==> config.mk <==
export PLATFORM = ihp-sg13g2
export DESIGN_NAME = bshift_pipe8_flat
export DESIGN_NICKNAME = d
export VERILOG_FILES = /design/src/rtl/bshift_pipe8_if.sv /design/src/rtl/bshift_pipe8.sv /design/src/flat_wrapper.sv
export SDC_FILE = /design/constraint.sdc
export NUM_CORES = 1
export LEC_CHECK = 0
export BUFFER_PORTS_ARGS = -buffer_cell sg13g2_buf_1
export CORE_MARGIN = 35
export CORE_UTILIZATION = 28
export CTS_CLUSTER_DIAMETER = 150
export DETAILED_ROUTE_END_ITERATION = 10
export SYNTH_ARGS = -nofsm -noshare
export SYNTH_HDL_FRONTEND = slang
export SYNTH_SLANG_ARGS = --single-unit
==> constraint.sdc <==
create_clock -name clk -period 1.4 [get_ports clk]
set_input_delay 0.14 -clock clk [delete_from_list [all_inputs] [get_ports clk]]
set_output_delay 0.14 -clock clk [all_outputs]
set_load 0.005 [all_outputs]
==> src/rtl/bshift_pipe8_if.sv <==
// bshift_pipe8_if: valid/ready operand and result channels of the pipelined barrel shifter
interface bshift_pipe8_if;
  logic       in_valid;
  logic       in_ready;
  logic [7:0] in_data;
  logic [2:0] in_amt;
  logic [1:0] in_mode;
  logic       out_valid;
  logic       out_ready;
  logic [7:0] out_data;
  logic       busy;
  modport slave (
    input  in_valid, in_data, in_amt, in_mode, out_ready,
    output in_ready, out_valid, out_data, busy
  );
  modport master (
    output in_valid, in_data, in_amt, in_mode, out_ready,
    input  in_ready, out_valid, out_data, busy
  );
endinterface

==> src/rtl/bshift_pipe8.sv <==
// bshift_pipe8: three-stage elastic barrel shifter, stage k shifts by 2**k when amt bit k is set
module bshift_pipe8 #(
  parameter int         DATA_W   = 8,
  parameter logic [7:0] RST_DATA = 8'h00
) (
  input logic          clk,
  input logic          rst,
  bshift_pipe8_if.slave b
);
  logic [2:0]        v, sv, rdy;
  logic [DATA_W-1:0] d [3];
  logic [DATA_W-1:0] sd [3];
  logic [2:0]        a [3];
  logic [2:0]        sa [3];
  logic [1:0]        m [3];
  logic [1:0]        sm [3];
  function automatic logic [7:0] sh(input logic [7:0] x, input logic [1:0] md, input logic [3:0] s);
    logic signed [7:0] t;
    t = $signed(x) >>> s;
    return md == 2'd0 ? x << s : md == 2'd1 ? x >> s : md == 2'd2 ? t : (x << s) | (x >> (4'd8 - s));
  endfunction
  always_comb begin
    sv[0] = b.in_valid;
    sd[0] = b.in_data;
    sa[0] = b.in_amt;
    sm[0] = b.in_mode;
    for (int k = 1; k < 3; k++) begin
      sv[k] = v[k-1];
      sd[k] = d[k-1];
      sa[k] = a[k-1];
      sm[k] = m[k-1];
    end
    rdy[2] = !v[2] | b.out_ready;
    rdy[1] = !v[1] | rdy[2];
    rdy[0] = !v[0] | rdy[1];
  end
  always_ff @(posedge clk or posedge rst)
    if (rst) begin
      v <= '0;
      for (int k = 0; k < 3; k++) begin
        d[k] <= RST_DATA;
        a[k] <= '0;
        m[k] <= '0;
      end
    end else
      for (int k = 0; k < 3; k++)
        if (rdy[k]) begin
          v[k] <= sv[k];
          d[k] <= sa[k][k] ? sh(sd[k], sm[k], 4'(1 << k)) : sd[k];
          a[k] <= sa[k];
          m[k] <= sm[k];
        end
  assign b.in_ready  = rdy[0];
  assign b.out_valid = v[2];
  assign b.out_data  = d[2];
  assign b.busy      = |v;
endmodule

==> src/flat_wrapper.sv <==
// flat-port wrapper written by rule: the top's interface ports become plain ports
module bshift_pipe8_flat 
#(
  parameter int         DATA_W   = 8,
  parameter logic [7:0] RST_DATA = 8'h00
)
  (clk, rst, b_in_valid, b_in_data, b_in_amt, b_in_mode, b_out_ready, b_in_ready, b_out_valid, b_out_data, b_busy);
  bshift_pipe8_if b_i ();
  input logic clk;
  input logic rst;
  input wire logic [$bits(b_i.in_valid)-1:0] b_in_valid;
  input wire logic [$bits(b_i.in_data)-1:0] b_in_data;
  input wire logic [$bits(b_i.in_amt)-1:0] b_in_amt;
  input wire logic [$bits(b_i.in_mode)-1:0] b_in_mode;
  input wire logic [$bits(b_i.out_ready)-1:0] b_out_ready;
  output wire logic [$bits(b_i.in_ready)-1:0] b_in_ready;
  output wire logic [$bits(b_i.out_valid)-1:0] b_out_valid;
  output wire logic [$bits(b_i.out_data)-1:0] b_out_data;
  output wire logic [$bits(b_i.busy)-1:0] b_busy;
  assign b_i.in_valid = b_in_valid;
  assign b_i.in_data = b_in_data;
  assign b_i.in_amt = b_in_amt;
  assign b_i.in_mode = b_in_mode;
  assign b_i.out_ready = b_out_ready;
  assign b_in_ready = b_i.in_ready;
  assign b_out_valid = b_i.out_valid;
  assign b_out_data = b_i.out_data;
  assign b_busy = b_i.busy;
  bshift_pipe8 #(.DATA_W(DATA_W), .RST_DATA(RST_DATA)) u_core (.clk(clk), .rst(rst), .b(b_i));
endmodule
==> ihp-sg13g2_excerpts/config.mk <==
# Some lines of ihp-sg13g2/config.mk
# The design's config.mk overrides what is set with ?=.
export DONT_USE_CELLS += \
sg13g2_lgcp_1 \
sg13g2_sighold \
sg13g2_slgcp_1 \
sg13g2_dfrbp_2
export CORE_MARGIN ?= 17.5
export PLACE_DENSITY ?= 0.65
export MIN_ROUTING_LAYER    ?= Metal2
export MAX_ROUTING_LAYER    ?= Metal5
==> ihp-sg13g2_excerpts/tech.lef <==
# Some lines of ihp-sg13g2/lef/sg13g2_tech.lef
LAYER Metal1
  TYPE ROUTING ;
  DIRECTION HORIZONTAL ;
  PITCH 0.42 ;
  WIDTH 0.16 ;
END Metal1
LAYER Metal2
  TYPE ROUTING ;
  DIRECTION VERTICAL ;
  PITCH 0.48 ;
  WIDTH 0.20 ;
END Metal2
LAYER Metal3
  TYPE ROUTING ;
  DIRECTION HORIZONTAL ;
  PITCH 0.42 ;
  WIDTH 0.20 ;
END Metal3
LAYER Metal4
  TYPE ROUTING ;
  DIRECTION VERTICAL ;
  PITCH 0.48 ;
  WIDTH 0.20 ;
END Metal4
LAYER Metal5
  TYPE ROUTING ;
  DIRECTION HORIZONTAL ;
  PITCH 0.42 ;
  WIDTH 0.20 ;
END Metal5
# Some lines of ihp-sg13g2/lef/sg13g2_stdcell.lef
SITE CoreSite
  CLASS CORE ;
  SIZE 0.48 BY 3.78 ;
END CoreSite
==> ihp-sg13g2_excerpts/setRC.tcl <==
# Some lines of ihp-sg13g2/setRC.tcl
# kohm/um and pF/um, for estimates until the routed wires are extracted.
set_layer_rc -layer Metal2 -resistance 2.53519E-03 -capacitance 1.69121E-04
set_layer_rc -layer Metal3 -resistance 1.54329E-03 -capacitance 1.82832E-04
set_layer_rc -layer Metal4 -resistance 6.31424E-04 -capacitance 1.66454E-04
set_layer_rc -layer Metal5 -resistance 6.84051E-04 -capacitance 8.57431E-05
set_wire_rc -signal -resistance 2.07259E-03 -capacitance 1.73072E-04
set_wire_rc -clock -resistance 2.48603E-03 -capacitance 1.44812E-04
==> ihp-sg13g2_excerpts/cells.lib <==
/* Parts of the Liberty data used for synthesis and timing (excerpt, values as in the source).
   Cells: for some kinds of gate, the type with the most total area after synthesis of the first
   run. It also covers part of the worst setup path after layout of the first run. Delay tables are
   given for some arcs of that path. Everything else is left out. */
/* ihp-sg13g2/lib/sg13g2_stdcell_typ_1p20V_25C.lib */
library (sg13g2_stdcell_typ_1p20V_25C) {
  delay_model : table_lookup;
  capacitive_load_unit (1,pf);
  leakage_power_unit : "1pW";
  time_unit : "1ns";
  voltage_unit : "1V";
  nom_temperature : 25;
  nom_voltage : 1.2;
  operating_conditions (sg13g2_stdcell_typ_1p20V_25C) {
    process : 1;
    temperature : 25;
    voltage : 1.2;
  }
  lu_table_template (TIMING_DELAY_7x7ds1) {
    variable_1 : input_net_transition;
    variable_2 : total_output_net_capacitance;
  }
  cell (sg13g2_buf_1) {
    area : 7.2576;
    pin (X) {
      direction : "output";
      function : "A";
      timing () {
        related_pin : "A";
        timing_sense : positive_unate;
        timing_type : combinational;
        cell_fall (TIMING_DELAY_7x7ds1) {
          index_1 ("0.0186, 0.0966, 0.174, 0.3294, 0.6408, 1.263, 2.5074");
          index_2 ("0.001, 0.0234, 0.039, 0.0648, 0.108, 0.18, 0.3");
          values ( \
            "0.0526983, 0.107891, 0.142774, 0.200168, 0.296146, 0.455843, 0.722237", \
            "0.0854813, 0.142136, 0.177085, 0.234525, 0.330515, 0.491617, 0.756459", \
            "0.105421, 0.163464, 0.198522, 0.256115, 0.352066, 0.511884, 0.778005", \
            "0.132725, 0.194589, 0.229552, 0.287209, 0.383192, 0.54323, 0.809102", \
            "0.16867, 0.237272, 0.27227, 0.32979, 0.425438, 0.585066, 0.851331", \
            "0.212305, 0.292907, 0.329177, 0.387075, 0.482603, 0.641712, 0.908017", \
            "0.262584, 0.362418, 0.402889, 0.463657, 0.559591, 0.719389, 0.985341" \
          );
        }
      }
    }
    pin (A) {
      direction : "input";
      capacitance : 0.00226339;
      rise_capacitance : 0.00229273;
      fall_capacitance : 0.00223405;
    }
  }
  cell (sg13g2_dfrbpq_1) {
    area : 48.9888;
    cell_leakage_power : 510.516;
    pin (Q) {
      direction : "output";
      function : "IQ";
      timing () {
        related_pin : "CLK";
        timing_sense : non_unate;
        timing_type : rising_edge;
        cell_rise (TIMING_DELAY_7x7ds1) {
          index_1 ("0.0186, 0.0966, 0.174, 0.3294, 0.6408, 1.263, 2.5074");
          index_2 ("0.001, 0.0234, 0.039, 0.0648, 0.108, 0.18, 0.3");
          values ( \
            "0.156312, 0.221556, 0.264872, 0.336742, 0.456284, 0.655461, 0.98727", \
            "0.193883, 0.259702, 0.303134, 0.374646, 0.494267, 0.693571, 1.02603", \
            "0.219552, 0.28525, 0.328671, 0.400172, 0.519756, 0.718981, 1.05283", \
            "0.258003, 0.323679, 0.367198, 0.438686, 0.558207, 0.75734, 1.0894", \
            "0.313349, 0.378983, 0.422406, 0.494019, 0.613563, 0.812697, 1.14462", \
            "0.389671, 0.455303, 0.498808, 0.570266, 0.689911, 0.889149, 1.22102", \
            "0.492522, 0.55849, 0.601935, 0.673454, 0.793027, 0.992345, 1.32417" \
          );
        }
      }
    }
    pin (CLK) {
      direction : "input";
      capacitance : 0.00276968;
      rise_capacitance : 0.00296935;
      fall_capacitance : 0.00253673;
    }
    pin (D) {
      direction : "input";
      capacitance : 0.00141962;
      rise_capacitance : 0.00140953;
      fall_capacitance : 0.00142972;
    }
    pin (RESET_B) {
      direction : "input";
      capacitance : 0.00508666;
      rise_capacitance : 0.00509659;
      fall_capacitance : 0.00507838;
    }
    ff (IQ,IQN) {
      clear : "RESET_B'";
      clocked_on : "CLK";
      next_state : "D";
    }
  }
  cell (sg13g2_mux2_1) {
    area : 18.144;
    cell_leakage_power : 246.339;
    pin (X) {
      direction : "output";
      function : "(!S*A0)+(S*A1)";
    }
    pin (A0) {
      direction : "input";
      capacitance : 0.00278055;
      rise_capacitance : 0.00282301;
      fall_capacitance : 0.00273808;
    }
    pin (A1) {
      direction : "input";
      capacitance : 0.00288461;
      rise_capacitance : 0.0029269;
      fall_capacitance : 0.00284232;
    }
    pin (S) {
      direction : "input";
      capacitance : 0.00505031;
      rise_capacitance : 0.00509659;
      fall_capacitance : 0.00500403;
    }
  }
  cell (sg13g2_nand2_1) {
    area : 7.2576;
    cell_leakage_power : 81.2456;
    pin (Y) {
      direction : "output";
      function : "!(A*B)";
    }
    pin (A) {
      direction : "input";
      capacitance : 0.00288593;
      rise_capacitance : 0.00292764;
      fall_capacitance : 0.00284422;
    }
    pin (B) {
      direction : "input";
      capacitance : 0.00297812;
      rise_capacitance : 0.00309603;
      fall_capacitance : 0.0028602;
    }
  }
  cell (sg13g2_nor2_2) {
    area : 10.8864;
    pin (Y) {
      direction : "output";
      function : "!(A+B)";
      timing () {
        related_pin : "A";
        timing_sense : negative_unate;
        timing_type : combinational;
        cell_rise (TIMING_DELAY_7x7ds1) {
          index_1 ("0.0186, 0.0966, 0.174, 0.3294, 0.6408, 1.263, 2.5074");
          index_2 ("0.001, 0.0234, 0.039, 0.0648, 0.108, 0.18, 0.3");
          values ( \
            "0.0393946, 0.106203, 0.15156, 0.226241, 0.351065, 0.55913, 0.905332", \
            "0.0627281, 0.136898, 0.183051, 0.258155, 0.383367, 0.591488, 0.938075", \
            "0.0745904, 0.16073, 0.209575, 0.286174, 0.411712, 0.620061, 0.966714", \
            "0.0886413, 0.198483, 0.254663, 0.338018, 0.468399, 0.678387, 1.02547", \
            "0.103554, 0.253653, 0.325128, 0.424193, 0.570256, 0.792368, 1.14477", \
            "0.12346, 0.326083, 0.422011, 0.551189, 0.728166, 0.984079, 1.36435", \
            "0.151259, 0.4223, 0.551574, 0.725507, 0.961217, 1.27751, 1.72753" \
          );
        }
      }
    }
    pin (A) {
      direction : "input";
      capacitance : 0.00580332;
      rise_capacitance : 0.0057576;
      fall_capacitance : 0.00584904;
    }
    pin (B) {
      direction : "input";
      capacitance : 0.00560432;
      rise_capacitance : 0.00575112;
      fall_capacitance : 0.00545751;
    }
  }
  cell (sg13g2_o21ai_1) {
    area : 9.072;
    cell_leakage_power : 126.64;
    pin (Y) {
      direction : "output";
      function : "!((A1+A2)*B1)";
    }
    pin (A1) {
      direction : "input";
      capacitance : 0.00337155;
      rise_capacitance : 0.00346418;
      fall_capacitance : 0.00327892;
    }
    pin (A2) {
      direction : "input";
      capacitance : 0.0033406;
      rise_capacitance : 0.00352754;
      fall_capacitance : 0.00315366;
    }
    pin (B1) {
      direction : "input";
      capacitance : 0.00320963;
      rise_capacitance : 0.00329962;
      fall_capacitance : 0.00311964;
    }
  }
}
Word level (Yosys, flattened, before mapping)
Cells that the tools add are included.
{ "totals": {"ff_bits": 37, "latchBits": 0, "ram_bits": 0, "romBits": 0, "in_bits": 17, "out_inout_bits": 11, "elab_cells": 41, "mem_count": 0} }
{ "op_classes": {"n_addsub": 0, "multipliers": 0, "div": 0, "n_lt_le_gt_ge": 0, "n_eq_ne": 6, "n_shift": 0, "muxes": 12, "bitwise": 6, "reduce_logical": 7} }
{ "ops": {"columns": ["op", "n"], "rows": [
  ["two-way mux 8 bit", 12],
  ["bitwise OR 8 x 1 -> 8 bit", 1],
  ["bitwise OR 8 x 2 -> 8 bit", 1],
  ["bitwise OR 8 x 4 -> 8 bit", 1],
  ["equality test 2 x 1 -> 1 bit (second input constant)", 3],
  ["equality test 2 bit (second input constant)", 3],
  ["zero test 2 bit", 3],
  ["zero test 1 bit", 3],
  ["bitwise OR 1 bit", 3],
  ["OR reduction 3 bit", 1]
]} }

Logic depth before layout (Yosys ltp)
Gate-level depths: netlist of the first run.
{ "depth": {"ltp_word": 5, "depth_mapped": 7, "mapped_depth_nobuf": 5} }

Worst setup path before layout of the first run
OpenSTA, ideal clock, no wires.
{ "synth_path": {"path_kind": "reg-to-reg", "from": "register u_core.v[2]", "to": "register u_core.a[7] (netlist name)", "setup_time_ns": 0.117, "arrival_time_ns": 0.785, "required_time_ns": 1.283, "setup_slack_ns": 0.498, "stages_incl_launch_ff": 7, "path_buffers": 2, "period_less_slack_ns": 0.902, "cell_sequence": "dfrbpq_1 -> nand3b_1 -> buf_4 -> nor2_2 -> inv_4 -> buf_8 -> mux2_1"} }
{ "synth_via": {"elab_chain_cells": 4} }
{ "synth_rtl": {"columns": ["item", "line", "text"], "rows": [
  ["start: declaration", "bshift_pipe8.sv:10", "logic [2:0] v, sv, rdy;"],
  ["start signal: indexed assignment", "bshift_pipe8.sv:48", "v[k] <= sv[k];"],
  ["zero test 1 bit", "bshift_pipe8.sv:33", "rdy[2] = !v[2] | b.out_ready;"],
  ["bitwise OR 1 bit", "bshift_pipe8.sv:33", null],
  ["bitwise OR 1 bit", "bshift_pipe8.sv:34", "rdy[1] = !v[1] | rdy[2];"],
  ["bitwise OR 1 bit", "bshift_pipe8.sv:35", "rdy[0] = !v[0] | rdy[1];"],
  ["net b_in_ready", "flat_wrapper.sv:16", "output wire logic [$bits(b_i.in_ready)-1:0] b_in_ready;"],
  ["end signal: indexed assignment", "bshift_pipe8.sv:50", "a[k] <= sa[k];"],
  ["end: declaration", "bshift_pipe8.sv:13", "logic [2:0] a [3];"]
]} }
The timed path passes the listed nets, and every way through them passes these cells.
A chain may end at the register's enable or synchronous reset.

Final worst setup path of the first run
{ "layout_path": {"from": "register u_core.v[2]", "to": "output b_in_ready"} }
{ "layout_via": {"elab_chain_cells": 4} }
{ "layout_rtl": {"columns": ["item", "line"], "rows": [
  ["zero test 1 bit", "bshift_pipe8.sv:33"],
  ["bitwise OR 1 bit", "bshift_pipe8.sv:33"],
  ["bitwise OR 1 bit", "bshift_pipe8.sv:34"],
  ["bitwise OR 1 bit", "bshift_pipe8.sv:35"],
  ["end: declaration", "flat_wrapper.sv:16"]
]} }
Every way passes these cells.

Use of the excerpt's cells after synthesis of the first run
{ "synth_cells_by_type": {"columns": ["cell_type", "n", "total_area_um2"], "rows": [
  ["dfrbpq_1", 34, 1665.6],
  ["o21ai_1", 45, 408.2],
  ["mux2_1", 18, 326.6],
  ["nand2_1", 30, 217.7],
  ["buf_1", 17, 123.4],
  ["nor2_2", 1, 10.9],
  ["types not in the excerpt (20)", 71, 680.2],
  ["all cells", 216, 3432.7]
]} }

Cell delays on the worst setup path of the routed design of the first run
Loads are pin plus wire capacitance. Wire resistance can move a delay away from a plain table lookup.
{ "layout_path_start": {"path_kind": "reg-to-output", "launch_clk_at_ns": 0.2246} }
{ "layout_arcs": {"columns": ["cell_type", "pins", "edge_in_out", "input_wire_delay_ns", "input_slew_ns", "fanout", "load_cap_pF", "arc_delay_ns"], "rows": [
  ["dfrbpq_1", "CLK->Q", "rise->rise", 0.0000, 0.0386, 5, 0.0180, 0.2156],
  ["nand3b_1", "B->Y", "rise->fall", 0.0000, 0.0808, 2, 0.0118, 0.1446],
  ["nor2_2", "A->Y", "fall->rise", 0.0002, 0.1226, 2, 0.0186, 0.1280],
  ["inv_4", "A->Y", "rise->fall", 0.0003, 0.0998, 8, 0.0371, 0.0660],
  ["buf_1", "A->X", "fall->fall", 0.0003, 0.0480, 8, 0.0334, 0.1430],
  ["buf_1", "A->X", "fall->fall", 0.0005, 0.1090, 1, 0.0095, 0.1101]
]} }
{ "layout_capture": {"arrival_time_ns": 1.0333, "required_time_ns": 1.2600, "setup_slack_ns": 0.2267} }

==> flow_summary.ini, run 1 <==
[clock_tree]
clockRootBuffer = buf_4
cts_htree_levels = 3
worst_skew_pair.late_latency_ns = 0.23
postCtsSetupRepairBufs = 0
worst_setup_hold_path_clk_slew_ns = 0.04
cts-resized-gates = 0
tritoncts_num_sinks = 34
tritoncts.num_buffers = 9
clock_tree.buffer_depth = 2
post_cts_hold_buffer_count = 0
tritoncts = done

[sta]
layout_setup_ws_ns = 0.227
worstMarginPinSlew_ns = 0.314
fmax_mhz = 852
setup_viol_count_final = 0
unrepaired_setup_endpoints_after_global_routing = no
slew_headroom = 0.875
worst_hold_slack_ns = 0.0736
setup_total_negative_slack_ns = 0
finClkSkew_ns = 0.00242
final-max-slew-violation-count = 0
period_share = 0.838
timing_hold_violations_final = 0
timing.final.crit_period_ns = 1.17
max_fanout_violation_count = 0

[setup_path]
sort_of_element_at_the_end_of_the_critical_path = primary output
cp_most_frequent_cell = buf_1
timing.critical_path.slowest_stage_cell = dfrbpq_1
worst_path_largest_cell_delay_ns = 0.22
cp.required_ns = 1.26
worst_setup_path_start_kind = register
crit_path_cells = nand3b_1, nor2_2, inv_4, buf_1, buf_1
path_max_fanout = 8
data_arrival_time_of_the_critical_path_ns = 1.03
critical_path_class = register to primary output

[drt]
drc = 0
route.vias.total = 1545
first_pass_iters = 4
antenna_left = 0
wl_per_cell_um = 24.1
postRouteWirelength_mm = 6.20
first_iter_violations = 95
drt-vias-per-instance = 6.01

[final_layout]
final_core_util = 0.322
antenna-diode-count = 0
finalInstanceArea_um2 = 3760
filler_cell_count = 787
drive_gt1_frac = 0.0506
final_nets = 270
areaGrowthSynthToFinish_pct = 9.62

[synthesis]
post_synth_instance_area_um2 = 3430
synth_warnings = 1
netlist-cell-type-count = 26
post-synth-top-count-cell = o21ai_1
yosysTopAreaCellShare = 0.485
syn_nets = 233
syn-mean-instance-area_um2 = 15.9
yosys-top-cells-area = dfrbpq_1 49%, o21ai_1 12%, mux2_1 9.5%, nand2_1 6.3%, buf_1 3.6%
synthesis.instances = 216
synth_common_cells = 45 x o21ai_1, 34 x dfrbpq_1, 30 x nand2_1
most_used_dff_post_synth = dfrbpq_1
yosys_register_bits = 34
synth_seq_area_share = 0.485
synth_largest_area_cell = dfrbpq_1

[floorplanning]
initial_core_util = 0.294
die_outline_area_um2 = 32700
top_level_pins = 28
placeableCoreArea_um2 = 11700
tap_cells = 0
die_x_um = 181
die_height_um = 181
fp-row-count = 28

[placed_design]
routabilityCongestion = 0.499
place_worst_setup_slack_ns = 0.326
port_buffers = 27
place_area_um2 = 3590
dp_hpwl_mm = 5.05

[power]
power_leakage_nw = 507
power.density_cell_area_nw_per_um2 = 673
power.ir.vdd_worst_v = 0.00509

[global_route]
antenna_violations_before_repair = 0
gr-usage-all-layers = 0.0261
gr-total-overflow = 0
grt_pass1_wl_mm = 9.68
pin_count_of_the_biggest_net_entering_global_routing = 9
number_of_global_route_vias_before_repair = 1611

[job]
drv_cap = 0

[worst_hold_path]
type_of_the_worst_min_delay_path = input port to register

[run_status]
outcome = complete, no violations
[through the flow]
step                power (mW)  std cells
floorplan                 1.95        216
global placement          2.07        241
detailed placement        2.08        241
CTS                       2.56        256
global route              2.67        257
finish                    2.53        257
[critical path, delay by kind of cell (launching register included)]
kind / cells / cell delay [ns]
DFF: 1 / 0.22
buffers and inverters: 3 / 0.32
and+or+nand+nor: 2 / 0.27
[where the power goes]
part | total, mW | internal [mW] | switching (mW)
logic | 0.421 | 0.202 | 0.218
clock network | 0.474 | 0.248 | 0.226
registers | 1.64 | 1.54 | 0.104
[layout by cell type (no fill, tap or decap), drive strengths merged]
master	count
nand2	30
a221oi	2
nor2	12
nand2b	9
xnor2	1
or3	1
inv	13
and2	1
nand3	3
nor2b	7
dfrbpq	34
mux2	18
nor3	5
a22oi	5
xor2	1
buf	55
o21ai	45
and3	4
nand3b	1
a21oi	9
a21o	1
[registers in the layout, indices dropped and copies added (netlist names)]
register,cells
u_core.v,3
u_core.m,4
u_core.a,3
u_core.b.out_data,8
u_core.d,16
[per-layer routing]
layer	up-vias	global-route usage	wire, um
Metal1	844	-	-
Metal3	27	0.0466	2990
Metal2	674	0.0587	3110
Metal4	0	0	98
Metal5	-	0	0
[final cells by class]
class / instances / area, um^2 / share of cell area
inverters: 7 / 43.5 / 0.0116
repair buffers: 46 / 337 / 0.0897
flip-flops and latches: 34 / 1670 / 0.443
clock inverters: 6 / 32.7 / 0.00868
clock buffers: 9 / 131 / 0.0347
multi-input cells: 155 / 1550 / 0.413
[final timing paths]
kind	from	end	cells after the start	slack, ns
worst max register to register	u_core.v[2]	u_core.d[8]	6	0.39
worst max-delay path	u_core.v[2]	b_in_ready	5	0.23
worst min register to register	u_core.b.out_data[0]	u_core.b.out_data[0]	2	0.28
max in group asynchronous	rst	u_core.a[7]	4	0.78
min in group asynchronous	rst	u_core.d[13]	2	0.27
worst min-delay path	b_in_valid	u_core.v[0]	2	0.07
[cell families after synthesis]
logic type | Yosys count | share of synthesized area
AO/OA/AOI/OAI | 62 | 0.171
multiplexers | 18 | 0.0951
XOR/XNOR | 2 | 0.00846
buffers and inverters | 27 | 0.0624
AND/OR/NAND/NOR | 73 | 0.178
flip-flops | 34 | 0.485
Note: power is estimated with default switching activity, not from simulation.
==> inputs of run 2 (changes only) <==
--- a/config.mk
+++ b/config.mk
@@ -5,6 +5,7 @@
 export SDC_FILE = /design/constraint.sdc
 export NUM_CORES = 1
 export LEC_CHECK = 0
+export ABC_AREA = 1
 export BUFFER_PORTS_ARGS = -buffer_cell sg13g2_buf_1
 export CORE_MARGIN = 35
 export CORE_UTILIZATION = 28
==> constraint.sdc (replaced) <==
create_clock -name clk -period 1 [get_ports clk]
set_input_delay 0.1 -clock clk [delete_from_list [all_inputs] [get_ports clk]]
set_output_delay 0.1 -clock clk [all_outputs]
set_load 0.005 [all_outputs]
==> run 2 against run 1 <==
Area after synthesis is 2.0% lower. Synthesized cell count is 13% higher. Core utilization is 0.66 points higher. Global-route usage is 0.23 points higher. Largest power group unchanged. Non-clock buffer count is 5 higher. Clock-buffer cell count stayed put. Combinational power is 37% higher. Clock skew is 0.0019 ns higher. Critical endpoint is now u_core.d[23]. Cell count is 15% higher. Clock power is 43% higher.
==> flow_summary.ini, run 2 <==
[final_layout]
largest_register_ffs = 16
areaGrowthSynthToFinish_pct = 13.1
final_nets = 308
antenna-diode-count = 0
final_core_util = 0.329
largest-register = u_core.d
final_cell_mix = 47 x buf_1, 46 x nand2_1, 38 x inv_1, 36 x a21oi_1, 34 x dfrbpq_1
final_common_cell = buf_1
drive_gt1_frac = 0.0678

[drt]
wl_per_cell_um = 22.4
metal2_length_mm = 3.09
metal4_length_um = 106
route.vias.total = 1720
detailroute.wirelength.metal3_mm = 3.40
drc = 0
first_pass_iters = 6
postRouteWirelength_mm = 6.60
first_iter_violations = 81
drt-vias-per-instance = 5.83
antenna_left = 0

[synthesis]
yosys-top-cells-area = dfrbpq_1 49%, nand2_1 10%, a21oi_1 9.7%, inv_1 5.2%, nand3_1 4.9%
yosysTopAreaCellShare = 0.495
synth_warnings = 1
syn_nets = 261
synth_largest_area_cell = dfrbpq_1
synthesis.instances = 244
netlist-cell-type-count = 19
yosys_register_bits = 34
post_synth_instance_area_um2 = 3370
most_used_dff_post_synth = dfrbpq_1
synth_common_cells = 47 x nand2_1, 36 x a21oi_1, 34 x dfrbpq_1
synth_seq_area_share = 0.495
post-synth-top-count-cell = nand2_1
syn-mean-instance-area_um2 = 13.8

[setup_path]
data_arrival_time_of_the_critical_path_ns = 0.99
cp.required_ns = 1.09
sort_of_element_at_the_end_of_the_critical_path = register
critical_path_class = register to register
path_max_fanout = 4
worst_setup_path_start_kind = register
rr_worst_depth = 6
r2r_setup_slack_ns = 0.11

[sta]
fmax_mhz = 1120
timing.final.crit_period_ns = 0.894
setup_viol_count_final = 0
setup_total_negative_slack_ns = 0
timing_hold_violations_final = 0
unrepaired_setup_endpoints_after_global_routing = no
slew_headroom = 0.893
layout_setup_ws_ns = 0.106
period_share = 0.894
finClkSkew_ns = 0.00435
max_fanout_violation_count = 0
final-max-slew-violation-count = 0
worstMarginPinSlew_ns = 0.267

[clock_tree]
clockRootBuffer = buf_4
cts_htree_levels = 3
tritoncts = done
clock_tree.buffer_depth = 2
worst_skew_pair.late_latency_ns = 0.22
tritoncts_num_sinks = 34
tritoncts.num_buffers = 9
worst_setup_hold_path_clk_slew_ns = 0.04

[floorplanning]
placeableCoreArea_um2 = 11600
die_x_um = 180
fp-row-count = 28
die_outline_area_um2 = 32300
initial_core_util = 0.291
top_level_pins = 28
tap_cells = 0
die_height_um = 180

[placed_design]
place_worst_setup_slack_ns = 0.110
port_buffers = 27
routabilityCongestion = 0.501
dp_hpwl_mm = 5.25

[global_route]
antenna_violations_before_repair = 0
number_of_global_route_vias_before_repair = 1719
pin_count_of_the_biggest_net_entering_global_routing = 9
gr-total-overflow = 0
gr-usage-all-layers = 0.0283
grt_pass1_wl_mm = 10.1

[worst_hold_path]
whs_path_cells = 2
type_of_the_worst_min_delay_path = input port to register

[power]
switching_share = 0.225
power_report.internal_total_mw = 2.72
power_switching_mw = 0.790
power.share.sequential = 0.644
power.ir.vdd_worst_v = 0.00829
share_comb_of_total_power = 0.164
power_leakage_nw = 498
clockPowerShare = 0.193
power.density_cell_area_nw_per_um2 = 923

[job]
drv_cap = 0

[run_status]
outcome = complete, no violations
==> run 2: metal layers <==
| metal | share of wire | up-vias | track usage |
|---|---|---|---|
| Metal4 | 0.016 | 0 | 0 |
| Metal2 | 0.47 | 778 | 0.0580 |
| Metal5 | 0 | - | 0 |
| Metal1 | - | 920 | - |
| Metal3 | 0.52 | 22 | 0.0553 |
==> run 2: power by group through the flow <==
| stage | Clock (mW) | Sequential, mW | Combinational, mW |
|---|---|---|---|
| after floorplan | 0 | 2.24 | 0.423 |
| after global placement | 0 | 2.28 | 0.574 |
| after detailed placement | 0 | 2.28 | 0.573 |
| after CTS | 0.700 | 2.26 | 0.579 |
| after global routing | 0.767 | 2.28 | 0.665 |
| final | 0.676 | 2.26 | 0.575 |
==> run 2: area by class of cell <==
cell class	instances	area, um^2
clock inverter	6	32.7
sequential	34	1670
timing repair buffer	51	392
clock buffer	9	131
fill	788	7780
multi-input combinational	162	1400
inverter	33	181
==> run 2: final timing paths <==
path,start,end
worst max-delay path,u_core.v[2],u_core.d[23]
worst min-delay path,b_in_valid,u_core.v[0]
worst max register to register,u_core.v[2],u_core.d[23]
worst min register to register,u_core.b.out_data[2],u_core.b.out_data[2]
max in group asynchronous,rst,u_core.b.out_data[1]
min in group asynchronous,rst,u_core.d[23]
==> run 2: per-stage QoR <==
| step | power (mW) | cells | cell area, um^2 | hold slack (ns) |
|---|---|---|---|---|
| global route | 3.71 | 295 | 3810 | 0.0144 |
| floorplan | 2.66 | 244 | 3370 | 0.197 |
| detailed placement | 2.85 | 278 | 3620 | 0.263 |
| finish | 3.51 | 295 | 3810 | 0.0296 |
| CTS | 3.54 | 293 | 3790 | 0.0220 |
| global placement | 2.85 | 278 | 3620 | 0.264 |
==> run 2: cells by family after synthesis <==
family / count (synthesis) / synth area share
multiplexers: 1 / 0.00539
AO/OA/AOI/OAI: 61 / 0.170
AND/OR/NAND/NOR: 98 / 0.232
XOR/XNOR: 2 / 0.00863
buffers and inverters: 48 / 0.0890
flip-flops: 34 / 0.495
==> run 2: repair_timing <==
item	4_1_cts	5_1_grt
setup endpoints to repair	1	4
pin swaps	1	0
hold buffers	0	0
setup buffers	1	2
endpoints found under the hold margin	0	0
resized for setup	0	2
==> run 2: critical path, cell delays in order (launching register included) <==
cell and delay (ns):
dfrbpq_1 0.20, inv_1 0.06, nor2_2 0.06, nand2_1 0.09
nor2_1 0.20, nor2_1 0.08, a22oi_1 0.08
==> inputs of run 3 (changes only) <==
--- a/config.mk
+++ b/config.mk
@@ -5,7 +5,6 @@
 export SDC_FILE = /design/constraint.sdc
 export NUM_CORES = 1
 export LEC_CHECK = 0
-export ABC_AREA = 1
 export BUFFER_PORTS_ARGS = -buffer_cell sg13g2_buf_1
 export CORE_MARGIN = 35
 export CORE_UTILIZATION = 28
==> run 3 against run 2 <==
Register-to-register slack worse by 0.04 ns. Flip-flop and latch count unchanged. Sequential share of layout area down 1.0 points. Clock-buffer cell count unchanged. Wire length down 4.7%. Final area up 2.6%. Power up 2.2%. Clock power down 0.6%. Critical path type is now register to primary output.
==> flow_summary.ini, run 3 (synthesis results as in run 1) <==
[power]
power_switching_mw = 0.778
power.share.sequential = 0.637
switching_share = 0.217
power.density_cell_area_nw_per_um2 = 919
power_report.internal_total_mw = 2.81
share_comb_of_total_power = 0.176
power_leakage_nw = 500
clockPowerShare = 0.187
power.ir.vdd_worst_v = 0.00758

[drt]
first_pass_iters = 4
detailroute.wirelength.metal3_mm = 3.03
metal4_length_um = 74
postRouteWirelength_mm = 6.29
route.top_layer_used = Metal4
wl_per_cell_um = 23.6
drc = 0
first_iter_violations = 68
antenna_left = 0
drt-vias-per-instance = 5.89
metal2_length_mm = 3.18
route.vias.total = 1566

[sta]
setup_viol_count_final = 0
timing.final.crit_period_ns = 0.959
period_share = 0.959
slew_headroom = 0.878
final-max-slew-violation-count = 0
layout_setup_ws_ns = 0.0414
max_fanout_violation_count = 0
timing_hold_violations_final = 0
unrepaired_setup_endpoints_after_global_routing = yes
fmax_mhz = 1040
finClkSkew_ns = 0.00350
worstMarginPinSlew_ns = 0.305

[worst_hold_path]
type_of_the_worst_min_delay_path = input port to register
hp-start = b_in_valid

[setup_path]
critical_path.top_delay_family = simple AND/OR/NAND/NOR gates
critical_path_class = register to primary output
worst_path_largest_cell_delay_ns = 0.19
cp_most_frequent_cell = buf_8
data_arrival_time_of_the_critical_path_ns = 0.86
cp.required_ns = 0.90
timing.critical_path.slowest_stage_cell = dfrbpq_2
worst_setup_path_start_kind = register
path_max_fanout = 7
worst_r2r_src = u_core.m[4]
crit_path_cells = nand3b_1, nor2_2, inv_4, buf_8, buf_8
sort_of_element_at_the_end_of_the_critical_path = primary output
crit_start = u_core.v[2]
cp_num_buf_inv = 3

[global_route]
gr-usage-all-layers = 0.0267
antenna_violations_before_repair = 0
grt_pass1_wl_mm = 10.0
number_of_global_route_vias_before_repair = 1674
gr-total-overflow = 0
pin_count_of_the_biggest_net_entering_global_routing = 9

[placed_design]
dp_hpwl_mm = 5.17
routabilityCongestion = 0.499
place_worst_setup_slack_ns = 0.0180
place_area_um2 = 3680
port_buffers = 27

[final_layout]
areaGrowthSynthToFinish_pct = 13.8
drive_gt1_frac = 0.0865
largest-register = u_core.d
filler_cell_count = 789
largest_register_ffs = 16
finalInstanceArea_um2 = 3910
sequential_cell_area_um2 = 1670
antenna-diode-count = 0
multi_input_area_um2 = 1550
final_cell_mix = 45 x o21ai_1, 45 x buf_1, 32 x dfrbpq_1, 30 x nand2_1, 18 x mux2_1
final_nets = 279

[clock_tree]
tritoncts_num_sinks = 34
cts_htree_levels = 3
post_cts_hold_buffer_count = 0
worst_skew_pair.late_latency_ns = 0.22
clockRootBuffer = buf_4
worst_setup_hold_path_clk_slew_ns = 0.04
clock_tree.buffer_depth = 2
tritoncts.num_buffers = 9
tritoncts = done

[floorplanning]
fp-row-count = 28
placeableCoreArea_um2 = 11700
tap_cells = 0
die_height_um = 181
top_level_pins = 28
die_outline_area_um2 = 32700
die_x_um = 181
initial_core_util = 0.294

[run_status]
outcome = complete, no violations

[job]
drv_cap = 0
run 3: cell count changes in the layout (fill, tap and decap cells not counted), sizes merged, moves of 2 or more:
cell,delta
a21oi,-27
a221oi,+2
a22oi,-6
and3,+4
buf,+4
inv,-26
mux2,+17
nand2,-20
nand2b,+5
nand3,-15
nor2,-12
nor2b,+7
nor3,+5
o21ai,+31
run 3: timing repair:
item	in CTS	in global routing
gates resized for setup	4	6
cloned	0	0
setup buffers	3	0
endpoints found under the setup margin	1	11
pin swaps	2	1
run 3: worst paths after layout:
kind                            cells after the start                    to  slack, ns
worst max register to register                      6           u_core.d[8]       0.07
worst min register to register                      2  u_core.b.out_data[6]       0.28
max in group asynchronous                           3           u_core.a[7]       0.52
min in group asynchronous                           2          u_core.d[22]       0.19
worst max-delay path                                5            b_in_ready       0.04
worst min-delay path                                2           u_core.v[0]       0.03
run 3: worst reg2reg max path: cells and delay by family (launching register included):
family,cells,stage delay [ns]
buffers and inverters,2,0.28
DFF,1,0.19
and+or+nand+nor,1,0.05
AOI/OAI and AO/OA,3,0.29
run 3: cell type report:
class                   instances  share of cell area
clock buffers                   9              0.0334
clock inverters                 6             0.00836
inverters                       7              0.0111
multi-input cells             155               0.398
flip-flops and latches         34               0.427
repair buffers                 55               0.122
run 3: routing by layer:
layer | up-vias | global-route usage
Metal4 | 0 | 0
Metal5 | - | 0
Metal3 | 21 | 0.0474
Metal2 | 678 | 0.0606
Metal1 | 867 | -
run 3: per-stage QoR:
| step | cells | TNS, ns | hold WS (ns) | util | total power [mW] |
|---|---|---|---|---|---|
| global placement | 249 | 0 | 0.263 | 0.315 | 2.91 |
| CTS | 267 | 0 | 0.0224 | 0.332 | 3.62 |
| global route | 266 | -0.0645 | 0.0234 | 0.334 | 3.78 |
| finish | 266 | 0 | 0.0316 | 0.334 | 3.59 |
| detailed placement | 249 | 0 | 0.268 | 0.315 | 2.93 |
| floorplan | 216 | 0 | 0.197 | - | 2.73 |
run 3: power by group through the flow:
stage               combinational (mW)  clock, mW  sequential (mW)
finish                           0.633      0.672             2.29
global placement                 0.610          0             2.30
global route                     0.714      0.745             2.32
detailed placement               0.622          0             2.31
CTS                              0.633      0.696             2.29
floorplan                        0.481          0             2.25
